### config.mk
export PLATFORM = ihp-sg13g2
export DESIGN_NAME = epm_ym_bus_sequencer
export DESIGN_NICKNAME = d
export VERILOG_FILES = /design/src/rtl/epm_ym_bus_sequencer.sv
export SDC_FILE = /design/constraint.sdc
export NUM_CORES = 1
export LEC_CHECK = 0
export ABC_AREA = 1
export ABC_CLOCK_PERIOD_IN_PS = 1200
export BUFFER_PORTS_ARGS = -buffer_cell sg13g2_buf_2
export CORE_ASPECT_RATIO = 0.8
export CORE_MARGIN = 24
export CORE_UTILIZATION = 36
export CTS_CLUSTER_DIAMETER = 120
export DETAILED_ROUTE_END_ITERATION = 10
export GPL_TIMING_DRIVEN = 0
export SETUP_SLACK_MARGIN = 0.5
export SYNTH_ARGS = -nofsm -noshare
export SYNTH_HDL_FRONTEND = slang
export SYNTH_SLANG_ARGS = --single-unit
### constraint.sdc
create_clock -name cpu_clock -period 1.2 [get_ports cpu_clock]
set_clock_uncertainty 0.1 [all_clocks]
set_input_delay 0.06 -clock cpu_clock [delete_from_list [all_inputs] [get_ports cpu_clock]]
set_output_delay 0.06 -clock cpu_clock [all_outputs]
set_load 0.05 [all_outputs]
### src/rtl/epm_ym_bus_sequencer.sv
// Queued write sequencer for one or two AY/YM PSGs (TurboSound): each request becomes
// a SETUP / PULSE / HOLD bus cycle on BDIR/BC1 with chip select and data held steady around the strobe.
module epm_ym_bus_sequencer #(
  parameter int FIFO_DEPTH = 4,
  parameter int SETUP_CYC  = 2,
  parameter int PULSE_CYC  = 4,
  parameter int HOLD_CYC   = 2
) (
  input  logic       cpu_clock,
  input  logic       reset,
  input  logic       req_valid,
  output logic       req_ready,
  input  logic       req_kind,
  input  logic       req_chip,
  input  logic [7:0] req_data,
  output logic       bdir,
  output logic       bc1,
  output logic       ym_0,
  output logic       ym_1,
  output logic [7:0] psg_data,
  output logic       psg_data_oe,
  output logic       busy,
  output logic [3:0] fifo_level
);

  localparam int PTR_W = (FIFO_DEPTH > 1) ? $clog2(FIFO_DEPTH) : 1;

  typedef struct packed {
    logic       kind;
    logic       chip;
    logic [7:0] data;
  } req_t;

  typedef enum logic [1:0] {IDLE, SETUP, PULSE, HOLD} state_t;

  req_t             mem [FIFO_DEPTH];
  req_t             head;
  logic [PTR_W-1:0] wr_ptr, rd_ptr;
  state_t           state;
  logic [3:0]       phase;
  logic             kind_r;
  logic             push, pop, to_idle;
  logic [3:0]       nxt_level;

  assign push = req_valid && req_ready;
  assign pop  = (state == IDLE) && (fifo_level != 4'd0);
  assign head = mem[rd_ptr];

  always_comb begin
    nxt_level = fifo_level + {3'b000, push} - {3'b000, pop};
    to_idle   = ((state == IDLE) && !pop) || ((state == HOLD) && (phase == 4'd0));
  end

  // Queue storage is pure datapath; validity is tracked by fifo_level alone.
  always_ff @(posedge cpu_clock) begin
    if (push) mem[wr_ptr] <= '{kind: req_kind, chip: req_chip, data: req_data};
  end

  always_ff @(posedge cpu_clock or negedge reset) begin
    if (!reset) begin
      state       <= IDLE;
      phase       <= 4'd0;
      wr_ptr      <= '0;
      rd_ptr      <= '0;
      fifo_level  <= 4'd0;
      req_ready   <= 1'b0;
      busy        <= 1'b0;
      kind_r      <= 1'b0;
      bdir        <= 1'b0;
      bc1         <= 1'b0;
      psg_data    <= 8'h00;
      psg_data_oe <= 1'b0;
      ym_0        <= 1'b0;
      ym_1        <= 1'b1;
    end else begin
      fifo_level <= nxt_level;
      req_ready  <= (nxt_level < 4'(FIFO_DEPTH));
      busy       <= !to_idle || (nxt_level != 4'd0);
      if (push) wr_ptr <= wr_ptr + 1'b1;
      case (state)
        IDLE: begin
          // Chip select and data change only here, never alongside a strobe edge.
          if (pop) begin
            rd_ptr      <= rd_ptr + 1'b1;
            kind_r      <= head.kind;
            ym_0        <= head.chip;
            ym_1        <= ~head.chip;
            psg_data    <= head.data;
            psg_data_oe <= 1'b1;
            phase       <= 4'(SETUP_CYC - 1);
            state       <= SETUP;
          end
        end
        SETUP: begin
          if (phase == 4'd0) begin
            bdir  <= 1'b1;
            bc1   <= ~kind_r;
            phase <= 4'(PULSE_CYC - 1);
            state <= PULSE;
          end else phase <= phase - 4'd1;
        end
        PULSE: begin
          if (phase == 4'd0) begin
            bdir  <= 1'b0;
            bc1   <= 1'b0;
            phase <= 4'(HOLD_CYC - 1);
            state <= HOLD;
          end else phase <= phase - 4'd1;
        end
        HOLD: begin
          if (phase == 4'd0) begin
            psg_data_oe <= 1'b0;
            state       <= IDLE;
          end else phase <= phase - 4'd1;
        end
        default: state <= IDLE;
      endcase
    end
  end

endmodule

==> results of run 1 <==
state kept, by name (all words and copies together), names as in the netlist, 2 cells and up:
| signal | flops |
|---|---|
| mem | 40 |
| wr_ptr | 2 |
| psg_data | 8 |
| rd_ptr | 2 |
| fifo_level | 4 |
| state | 2 |
| phase | 4 |
cell usage after synthesis (all sizes together):
master  number
nor3         4
mux2         8
nor2b        1
nor2        29
tiehi        1
nand4        1
buf         15
a21oi       25
nor4         1
a22oi        1
and2         1
nand2       50
o21ai       65
dfrbpq      70
nand3        9
inv         46
a21o         4
xnor2        5
nand2b       3
xor2         3
report_power, final:
group / total (uW) / internal, uW / switching, uW
Clock: 2840 / 2020 / 825
Combinational: 5000 / 2520 / 2490
Sequential: 5040 / 4640 / 402
Total: 12900 / 9170 / 3710
cell usage in the layout, fill, tap and decap left out, types with 5 or more instances in the layout:
| cell type | n |
|---|---|
| sg13g2_inv_1 | 43 |
| sg13g2_nor2_2 | 16 |
| sg13g2_dfrbpq_2 | 23 |
| sg13g2_buf_16 | 24 |
| sg13g2_nand3_1 | 9 |
| sg13g2_buf_8 | 48 |
| sg13g2_inv_2 | 9 |
| sg13g2_nand2_2 | 29 |
| sg13g2_dfrbpq_1 | 47 |
| sg13g2_buf_2 | 28 |
| sg13g2_a21oi_2 | 15 |
| sg13g2_a21oi_1 | 10 |
| sg13g2_nor2_1 | 13 |
| sg13g2_dlygate4sd3_1 | 11 |
| sg13g2_buf_1 | 52 |
| sg13g2_mux2_1 | 8 |
| sg13g2_tiehi | 40 |
| sg13g2_xnor2_1 | 5 |
| sg13g2_o21ai_1 | 65 |
| sg13g2_nand2_1 | 21 |
cell type report:
type | instances | area [sq um] | share of cell area
plain buffers | 15 | 252.2 | 0.02699
clock buffers | 17 | 749.3 | 0.08019
clock inverters | 10 | 54.43 | 0.005825
inverters | 46 | 295.7 | 0.03165
multi-input cells | 210 | 2172 | 0.2324
flip-flops and latches | 70 | 3471 | 0.3715
tie cells | 40 | 290.3 | 0.03107
repair buffers | 133 | 2059 | 0.2204
metal layers:
| metal | global-route usage | vias to the layer above | wire, microns |
|---|---|---|---|
| Metal1 | - | 1515 | - |
| Metal2 | 0.1602 | 1346 | 7896 |
| Metal3 | 0.08953 | 97 | 5488 |
| Metal4 | 0.0005863 | 0 | 662 |
| Metal5 | 0.0006852 | - | 0 |
final timing paths:
path,start,end,cells past startpoint
max,state[0]$_DFFE_PN0P_,req_ready$_DFF_PN0_,9
min,reset,state[1]$_DFFE_PN0P_,2
max reg2reg,state[0]$_DFFE_PN0P_,req_ready$_DFF_PN0_,9
min in group cpu_clock,req_valid,fifo_level[0]$_DFF_PN0_,7
min reg2reg,mem[0][8]$_DFFE_PP_,mem[0][8]$_DFFE_PP_,2
max in group asynchronous,reset,phase[2]$_DFFE_PN0P_,3
cells by family after synthesis:
kind of cell	count (synthesis)	share of synthesized area
buffers and inverters	61	0.06351
XOR/XNOR	8	0.02022
multiplexers	8	0.02528
AO/OA/AOI/OAI	95	0.1548
AND/OR/NAND/NOR	99	0.1378
flip-flops	70	0.5972
other	1	0.001264
what timing repair did:
item / CTS / global route
setup buffers: 56 / 16
gates resized for setup: 157 / 45
setup endpoints to repair: 88 / 89
hold buffers: 11 / 0
pin swaps: 19 / 14
hold endpoints to repair: 41 / 0
stage by stage:
stage / worst slack [ps] / instance area, sq um / power [uW] / TNS (ps)
after floorplan: 42.46 / 6142 / 7115 / 0
after global placement: -58.54 / 6423 / 7849 / -116.5
after detailed placement: -231.2 / 6561 / 8002 / -1540
after CTS: 29.33 / 8867 / 12280 / 0
after global routing: -203.0 / 9344 / 13480 / -1286
final: -79.23 / 9344 / 12890 / -211.8
==> insert_results.sql, run 1 <==
INSERT INTO impl_metrics (metric_group, metric, value, unit) VALUES
('cts', 'cts.reportedPaths.clkPinSlew', '30', 'ps'),
('floorplanning', 'coreArea', '15470', 'sq um'),
('yosys', 'synth_sequential_area_ratio', '0.5972', ''),
('yosys', 'synth.lib_cells_used.distinct', '26', ''),
('yosys', 'synthesis.instances', '342', ''),
('global_route', 'global_route.overflow_total', '0', ''),
('cts', 'cts_made_buffers', '17', ''),
('yosys', 'yosysWarnings', '1', ''),
('worst_setup_path', 'critPathLaunchType', 'register', ''),
('yosys', 'yosys_register_bits', '70', ''),
('worst_setup_path', 'timing.critical_path.cells', 'nor2_2, nand3_1, buf_4, a21oi_2, nand2_2, nand2_2, xnor2_1, inv_2, nor2_2', ''),
('worst_setup_path', 'critical_path.slowest_cell', 'sg13g2_dfrbpq_2', ''),
('sta', 'slew_headroom', '0.9000', ''),
('worst_setup_path', 'crit_path_end_kind', 'register', ''),
('sta', 'setup_violations_final', '4', ''),
('floorplanning', 'num_tap_cells', '0', ''),
('worst_setup_path', 'worstPathRequired', '1270', 'ps'),
('placed_design', 'placed_cells_incl_taps', '431', ''),
('worst_setup_path', 'path_class', 'reg2reg', ''),
('floorplanning', 'die_h', '161.0', 'microns'),
('sta', 'postLayoutSetupSlackWorst', '-79.23', 'ps'),
('yosys', 'synthTopCellsByArea', 'sg13g2_dfrbpq_1, sg13g2_o21ai_1, sg13g2_nand2_1, sg13g2_inv_1, sg13g2_a21oi_1', ''),
('cts', 'clock_tree.buffer_depth', '2', ''),
('sta', 'timing_worst_slew_pin_value', '250.8', 'ps'),
('sta', 'fmax', '0.7817', 'GHz'),
('power_and_ir_drop', 'worst_ir_drop_vdd', '12.22', 'mV'),
('drt', 'routedWlPerCell', '25.96', 'microns'),
('global_route', 'global_route_wire_length_before_repair', '20.64', 'mm'),
('worst_setup_path', 'worst-path-max-fanout', '5', ''),
('cts', 'tritoncts', 'done', ''),
('power_and_ir_drop', 'power.density_cell_area', '1379', 'nW/um^2'),
('drt', 'initialDrtViolationCount', '166', ''),
('cts', 'clock_sink_count', '70', ''),
('sta', 'grt_setup_unrepaired', 'true', ''),
('status', 'violations', 'fanout limit, setup timing', ''),
('drt', 'detail_route.first_pass.iterations', '4', ''),
('drt', 'drt.antenna.violating_nets', '0', ''),
('yosys', 'post_synth_instance_area', '5743', 'sq um'),
('placed_design', 'io_buffers', '31', ''),
('yosys', 'per_instance_average_area_after_synthesis', '16.79', 'sq um'),
('status', 'outcome', 'complete, but fails checks', ''),
('sta', 'final_slew_violations', '0', ''),
('layout', 'antenna_diode_count', '0', ''),
('layout', 'post_layout_nonfiller_instances', '541', ''),
('floorplanning', 'io_pins', '32', ''),
('sta', 'min_period', '1279', 'ps'),
('drt', 'via_count', '2958', ''),
('floorplanning', 'die_x', '189.2', 'microns'),
('worst_setup_path', 'crit_arrival', '1350', 'ps'),
('layout', 'layout.nets', '546', ''),
('flow_run', 'drv.max_cap_violation_count', '0', ''),
('floorplanning', 'floorplan.initialDensity', '0.3712', ''),
('global_route', 'antenna_violations_before_repair', '0', ''),
('floorplanning', 'die_ar', '30460', 'sq um'),
('drt', 'drc', '0', ''),
('drt', 'vias_per_cell', '5.468', ''),
('sta', 'timing.hold.ws', '107.6', 'ps'),
('floorplanning', 'count_of_standard_cell_rows', '29', ''),
('global_route', 'grt_start_max_net_pins', '17', ''),
('cts', 'root_cell_of_the_clock_tree', 'sg13g2_buf_8', ''),
('layout', 'ratio_of_cells_with_drive_above_1_in_the_final_layout', '0.3734', ''),
('sta', 'layout_worst_path_cycle_share', '1.066', ''),
('worst_hold_path', 'min_path_type', 'in2async', ''),
('yosys', 'yosysTopAreaCellShare', '0.5972', ''),
('placed_design', 'dp.final_hpwl', '8.326', 'mm'),
('drt', 'postRouteWirelength', '14.05', 'mm'),
('cts', 'deepest_level_of_the_cts_h_tree', '4', ''),
('yosys', 'synth.largest_area_cell', 'sg13g2_dfrbpq_1', ''),
('layout', 'syn_to_final_growth', '62.72', '%'),
('sta', 'report.final.hold_viol_count', '0', ''),
('cts', 'clkLatencyLatePin', '290', 'ps'),
('worst_setup_path', 'crit_path_max_incr_delay', '190', 'ps'),
('global_route', 'grt_pass1_vias', '3031', ''),
('layout', 'final_util', '0.6040', ''),
('layout', 'filler_cell_count', '727', ''),
('placed_design', 'gp_congestion', '0.4877', ''),
('sta', 'fanout_violations', '1', ''),
('power_and_ir_drop', 'static-leakage-power', '0.4889', 'uW'),
('worst_setup_path', 'timing.critical_path.max_delay_family', 'simple AND/OR/NAND/NOR gates', ''),
('worst_setup_path', 'r2r_setup_slack', '-80', 'ps'),
('worst_setup_path', 'worst-path-buf-inv', '2', ''),
('global_route', 'total_routing_resource_utilization_after_global_routing', '0.06068', '');
Power figures use the tool's default switching activity.
==> run 2, diff against run 1 <==
CORE_UTILIZATION = 50   (was 36)
GPL_TIMING_DRIVEN = not set   (was 0)
PLACE_DENSITY = 0.72   (was not set)
==> insert_results.sql, run 2 (same netlist as run 1, synthesis figures left out) <==
INSERT INTO impl_metrics (metric_group, metric, value, unit) VALUES
('status', 'outcome', 'complete, but fails checks', ''),
('status', 'violations', 'fanout limit, setup timing', ''),
('power_and_ir_drop', 'worst_ir_drop_vdd', '15.96', 'mV'),
('sta', 'timing_worst_slew_pin_value', '186.3', 'ps'),
('global_route', 'grt_start_max_net_pins', '17', ''),
('placed_design', 'placed_cells_incl_taps', '434', ''),
('worst_setup_path', 'crit_path_end_kind', 'register', ''),
('sta', 'grt_setup_unrepaired', 'true', ''),
('global_route', 'global_route.overflow_total', '0', ''),
('drt', 'detail_route.first_pass.iterations', '4', ''),
('floorplanning', 'die_x', '167.8', 'microns'),
('layout', 'post_layout_nonfiller_instances', '542', ''),
('worst_setup_path', 'crit_arrival', '1430', 'ps'),
('cts', 'root_cell_of_the_clock_tree', 'sg13g2_buf_4', ''),
('placed_design', 'io_buffers', '31', ''),
('worst_setup_path', 'worst-path-max-fanout', '4', ''),
('power_and_ir_drop', 'static-leakage-power', '0.2198', 'uW'),
('floorplanning', 'num_tap_cells', '0', ''),
('drt', 'drt.antenna.violating_nets', '0', ''),
('drt', 'initialDrtViolationCount', '288', ''),
('placed_design', 'gp_congestion', '0.4973', ''),
('sta', 'setup_violations_final', '6', ''),
('sta', 'final_slew_violations', '0', ''),
('global_route', 'antenna_violations_before_repair', '0', ''),
('drt', 'drc', '0', ''),
('sta', 'postLayoutSetupSlackWorst', '-141.0', 'ps'),
('cts', 'clock_sink_count', '70', ''),
('layout', 'regMostFlops', 'mem', ''),
('floorplanning', 'die_h', '143.9', 'microns'),
('sta', 'fanout_violations', '1', ''),
('layout', 'largestRegisters', 'mem (40), psg_data (8)', ''),
('cts', 'clock_tree.buffer_depth', '2', ''),
('layout', 'final_cell_mix', 'sg13g2_o21ai_1, sg13g2_buf_8, sg13g2_buf_1', ''),
('drt', 'routedWlPerCell', '27.74', 'microns'),
('layout', 'layout.cells.most_common', 'sg13g2_o21ai_1', ''),
('placed_design', 'dp.final_hpwl', '7.247', 'mm'),
('layout', 'syn_to_final_growth', '57.16', '%'),
('sta', 'totalNegativeSetupSlack', '-403.6', 'ps'),
('cts', 'clkLatencyLatePin', '330', 'ps'),
('floorplanning', 'coreArea', '10840', 'sq um'),
('power_and_ir_drop', 'finalPower', '11950', 'uW'),
('sta', 'timing.hold.ws', '97.46', 'ps'),
('drt', 'via_count', '3195', ''),
('drt', 'metal3RoutedLength', '5.830', 'mm'),
('power_and_ir_drop', 'power.density_cell_area', '1325', 'nW/um^2'),
('sta', 'report.final.hold_viol_count', '0', ''),
('cts', 'cts.reportedPaths.clkPinSlew', '30', 'ps'),
('global_route', 'total_routing_resource_utilization_after_global_routing', '0.06618', ''),
('floorplanning', 'io_pins', '32', ''),
('layout', 'layout.nets', '547', ''),
('drt', 'routedLengthmetal2', '8.179', 'mm'),
('sta', 'fmax', '0.7457', 'GHz'),
('cts', 'cts_made_buffers', '17', ''),
('flow_run', 'drv.max_cap_violation_count', '0', ''),
('sta', 'layout_worst_path_cycle_share', '1.117', ''),
('layout', 'largest_register_ffs', '40', ''),
('global_route', 'global_route_wire_length_before_repair', '18.22', 'mm'),
('worst_hold_path', 'min_path_type', 'in2reg', ''),
('cts', 'tritoncts', 'done', ''),
('floorplanning', 'floorplan.initialDensity', '0.5296', ''),
('global_route', 'grt_pass1_vias', '2932', ''),
('floorplanning', 'count_of_standard_cell_rows', '24', ''),
('worst_setup_path', 'r2r_setup_slack', '-140', 'ps'),
('cts', 'deepest_level_of_the_cts_h_tree', '4', ''),
('sta', 'min_period', '1341', 'ps'),
('layout', 'ratio_of_cells_with_drive_above_1_in_the_final_layout', '0.3653', ''),
('worst_setup_path', 'path_class', 'reg2reg', ''),
('drt', 'metal4_length', '1.024', 'mm'),
('floorplanning', 'die_ar', '24140', 'sq um'),
('drt', 'postRouteWirelength', '15.03', 'mm'),
('sta', 'slew_headroom', '0.9257', ''),
('drt', 'vias_per_cell', '5.895', ''),
('layout', 'filler_cell_count', '341', ''),
('worst_setup_path', 'critPathLaunchType', 'register', ''),
('worst_setup_path', 'worstPathRequired', '1290', 'ps'),
('layout', 'antenna_diode_count', '0', '');
-- run 2: changes by cell type in the layout (fill, tap and decap cells not counted), moves of 2 or more --
cell	delta
sg13g2_buf_1	-2
sg13g2_nand2_2	-8
sg13g2_buf_4	+10
sg13g2_buf_8	+8
sg13g2_a21oi_1	+2
sg13g2_nand2_1	+8
sg13g2_buf_16	-14
sg13g2_a21oi_2	-2
sg13g2_inv_8	+3
sg13g2_inv_1	-2
-- run 2: through the flow --
stage | util | setup WS [ps] | instance area (sq um)
finish | 0.8323 | -141.0 | 9025
global route | 0.8323 | -187.7 | 9025
CTS | 0.7592 | 11.73 | 8232
detailed placement | 0.6064 | -41.29 | 6575
global placement | 0.6064 | -24.24 | 6575
floorplan | - | 42.46 | 6142
-- run 2: cell type report --
cell class,count,area (sq um),area share
Clock buffer,17,391.9,0.04343
Clock inverter,10,54.43,0.006031
Timing Repair Buffer,149,2344,0.2598
Tie cell,40,290.3,0.03217
Sequential cell,70,3469,0.3844
Multi-Input combinational cell,210,2146,0.2378
Inverter,46,328.4,0.03639
-- run 2: per-layer routing --
layer   part of all wire  vias up  track usage
Metal3              0.39      145       0.1006
Metal4             0.068        0            0
Metal5                 0        -            0
Metal2              0.54     1525       0.1740
Metal1                 -     1525            -
-- run 2: power breakdown --
| part | total [uW] | internal (uW) | switching [uW] |
|---|---|---|---|
| clock network | 1700 | 1030 | 676 |
| logic | 5210 | 2550 | 2670 |
| registers | 5040 | 4630 | 407 |
| total | 12000 | 8200 | 3750 |
-- run 2: final timing paths --
check | start | cells past startpoint | endpoint
min in group asynchronous | reset | 3 | psg_data_oe$_DFFE_PN0P_
hold reg to reg | mem[0][4]$_DFFE_PP_ | 2 | mem[0][4]$_DFFE_PP_
hold / removal | req_valid | 5 | fifo_level[1]$_DFF_PN0_
setup / recovery | state[1]$_DFFE_PN0P_ | 10 | busy$_DFF_PN0_
max in group asynchronous | reset | 3 | psg_data[6]$_DFFE_PN0P_
setup reg to reg | state[1]$_DFFE_PN0P_ | 10 | busy$_DFF_PN0_
-- run 2: critical path, stage by stage (launching register included) --
cell	delay, ps
sg13g2_dfrbpq_1	190
sg13g2_nor2_2	110
sg13g2_nand3_1	110
sg13g2_buf_4	110
sg13g2_nand2_2	40
sg13g2_nand2_2	70
sg13g2_buf_1	80
sg13g2_nand2_1	30
sg13g2_nand2_1	80
sg13g2_xnor2_1	170
sg13g2_nand3_1	120
-- run 2: repair_timing --
item / 4_1_cts / 5_1_grt
resized for setup: 116 / 73
setup buffers: 45 / 25
hold endpoints to repair: 43 / 0
setup endpoints to repair: 89 / 96
pin swaps: 20 / 26
hold buffers: 11 / 0
==> run 3, diff against run 2 <==
ABC_CLOCK_PERIOD_IN_PS = 1700   (was 1200)
REMOVE_ABC_BUFFERS = 1   (was not set)
clock period = 1.7 ns   (was 1.2 ns; I/O delays follow)
==> insert_results.sql, run 3 (same netlist as run 1, synthesis figures left out) <==
INSERT INTO impl_metrics (metric_group, metric, value, unit) VALUES
('power_and_ir_drop', 'finalPower', '7079', 'uW'),
('floorplanning', 'die_x', '167.8', 'microns'),
('global_route', 'gr-usage-metal3', '0.09463', ''),
('drt', 'drt.antenna.violating_nets', '0', ''),
('power_and_ir_drop', 'power.density_cell_area', '953.3', 'nW/um^2'),
('cts', 'root_cell_of_the_clock_tree', 'sg13g2_buf_4', ''),
('drt', 'routedWlPerCell', '22.52', 'microns'),
('layout', 'regMostFlops', 'mem', ''),
('worst_setup_path', 'path_class', 'reg2reg', ''),
('power_and_ir_drop', 'static-leakage-power', '0.2636', 'uW'),
('sta', 'slew_headroom', '0.9055', ''),
('status', 'violations', 'fanout limit', ''),
('drt', 'detail_route.first_pass.iterations', '4', ''),
('floorplanning', 'die_ar', '24140', 'sq um'),
('layout', 'antenna_diode_count', '0', ''),
('sta', 'final_slew_violations', '0', ''),
('sta', 'report.final.hold_viol_count', '0', ''),
('worst_setup_path', 'worst-path-max-fanout', '4', ''),
('global_route', 'grt_most_used_layer', 'Metal2', ''),
('sta', 'grt_setup_unrepaired', 'true', ''),
('layout', 'register_area', '3440', 'sq um'),
('placed_design', 'dpl_cell_area', '6367', 'sq um'),
('drt', 'via_count', '2702', ''),
('sta', 'layout_worst_path_cycle_share', '0.7765', ''),
('cts', 'deepest_level_of_the_cts_h_tree', '4', ''),
('cts', 'tritoncts', 'done', ''),
('layout', 'layout.nets', '501', ''),
('cts', 'cts_made_buffers', '17', ''),
('sta', 'totalNegativeSetupSlack', '0', 'ps'),
('placed_design', 'dpl_worst_slack', '387.8', 'ps'),
('layout', 'largest_register_ffs', '40', ''),
('drt', 'drc', '0', ''),
('sta', 'timing_worst_slew_pin_value', '237.0', 'ps'),
('power_and_ir_drop', 'worst_ir_drop_vdd', '7.706', 'mV'),
('cts', 'clkLatencyLatePin', '330', 'ps'),
('layout', 'ratio_of_cells_with_drive_above_1_in_the_final_layout', '0.1956', ''),
('sta', 'setup_violations_final', '0', ''),
('floorplanning', 'num_tap_cells', '0', ''),
('drt', 'vias_per_cell', '5.448', ''),
('floorplanning', 'coreArea', '10840', 'sq um'),
('status', 'outcome', 'complete, but fails checks', ''),
('layout', 'layout.cells.most_common', 'sg13g2_o21ai_1', ''),
('worst_setup_path', 'worstPathRequired', '1800', 'ps'),
('layout', 'final_cell_mix', 'sg13g2_o21ai_1, sg13g2_dfrbpq_1, sg13g2_inv_1', ''),
('global_route', 'grt_pass1_vias', '2679', ''),
('global_route', 'use_metal2', '0.1632', ''),
('worst_hold_path', 'min_path_type', 'in2reg', ''),
('sta', 'fmax', '0.7575', 'GHz'),
('cts', 'clock_sink_count', '70', ''),
('sta', 'fanout_violations', '1', ''),
('global_route', 'grt_start_max_net_pins', '17', ''),
('drt', 'postRouteWirelength', '11.17', 'mm'),
('sta', 'min_period', '1320', 'ps'),
('worst_setup_path', 'critPathLaunchType', 'register', ''),
('placed_design', 'io_buffers', '31', ''),
('layout', 'fin_area', '7426', 'sq um'),
('floorplanning', 'floorplan.initialDensity', '0.5296', ''),
('drt', 'initialDrtViolationCount', '194', ''),
('layout', 'syn_to_final_growth', '29.32', '%'),
('layout', 'filler_cell_count', '508', ''),
('layout', 'largestRegisters', 'mem (40), psg_data (8)', ''),
('sta', 'postLayoutSetupSlackWorst', '379.9', 'ps'),
('global_route', 'total_routing_resource_utilization_after_global_routing', '0.06268', ''),
('global_route', 'global_route.overflow_total', '0', ''),
('placed_design', 'dp.final_hpwl', '7.773', 'mm'),
('global_route', 'globalRoutemetal4Util', '0.002504', ''),
('global_route', 'global_route_wire_length_before_repair', '17.03', 'mm'),
('flow_run', 'drv.max_cap_violation_count', '0', ''),
('floorplanning', 'count_of_standard_cell_rows', '24', ''),
('global_route', 'antenna_violations_before_repair', '0', ''),
('cts', 'cts.reportedPaths.clkPinSlew', '30', 'ps'),
('placed_design', 'gp_congestion', '0.4843', ''),
('floorplanning', 'io_pins', '32', ''),
('floorplanning', 'die_h', '143.9', 'microns'),
('layout', 'area_occupied_by_multi_input_gates', '1996', 'sq um'),
('worst_setup_path', 'crit_arrival', '1420', 'ps'),
('cts', 'clock_tree.buffer_depth', '2', ''),
('worst_setup_path', 'crit_path_end_kind', 'register', '');
==> run 3: what timing repair did <==
item,in CTS,in global routing
pin swaps,6,17
resized for setup,13,26
setup buffers,19,18
endpoints found under the hold margin,46,0
hold buffers,12,0
setup endpoints to repair,35,31
==> run 3: path summary, 6_finish.rpt <==
check	from	to	slack (ps)	cells past startpoint
worst max-delay path	fifo_level[2]$_DFF_PN0_	busy$_DFF_PN0_	380	9
worst min-delay path	req_valid	mem[3][0]$_DFFE_PP_	4	5
worst max register to register	fifo_level[2]$_DFF_PN0_	busy$_DFF_PN0_	380	9
worst min register to register	phase[3]$_DFFE_PN0P_	phase[3]$_DFFE_PN0P_	190	1
max in group asynchronous	reset	phase[0]$_DFFE_PN0P_	830	4
min in group asynchronous	reset	state[1]$_DFFE_PN0P_	260	2
==> run 3: through the flow <==
step           instances  utilization  hold WS [ps]
4_1_cts              478       0.6638        -15.73
3_3_place_gp         420       0.5872         157.8
2_1_floorplan        366            -         82.01
5_1_grt              496       0.6849         8.986
3_5_place_dp         420       0.5872         159.9
6_report             496       0.6849         4.126
==> run 3: area by class of cell <==
| type | instances | area share |
|---|---|---|
| Sequential cell | 70 | 0.4632 |
| Multi-Input combinational cell | 210 | 0.2688 |
| Timing Repair Buffer | 103 | 0.1327 |
| Clock buffer | 17 | 0.05277 |
| Tie cell | 40 | 0.03909 |
| Inverter | 46 | 0.03616 |
| Clock inverter | 10 | 0.007330 |
==> run 3: power by group <==
part | total, uW | internal, uW | switching (uW)
logic | 2410 | 928 | 1490
clock network | 1190 | 726 | 465
registers | 3470 | 3240 | 238
==> run 3: critical path: stages, from the launching register on <==
cell and delay (ps):
sg13g2_dfrbpq_2 210, sg13g2_nor2_2 40, sg13g2_nand2_2 60, sg13g2_nand3_1 160, sg13g2_buf_2 140, sg13g2_a21oi_2 120
sg13g2_buf_2 110, sg13g2_xor2_1 90, sg13g2_nor3_2 90, sg13g2_nand3_1 80
==> run 3: per-layer routing <==
metal | part of all wire | wire length [microns] | up-vias
Metal1 | - | - | 1429
Metal3 | 0.40 | 4480 | 86
Metal2 | 0.55 | 6166 | 1185
Metal4 | 0.045 | 498 | 2
Metal5 | 0.0021 | 23 | -
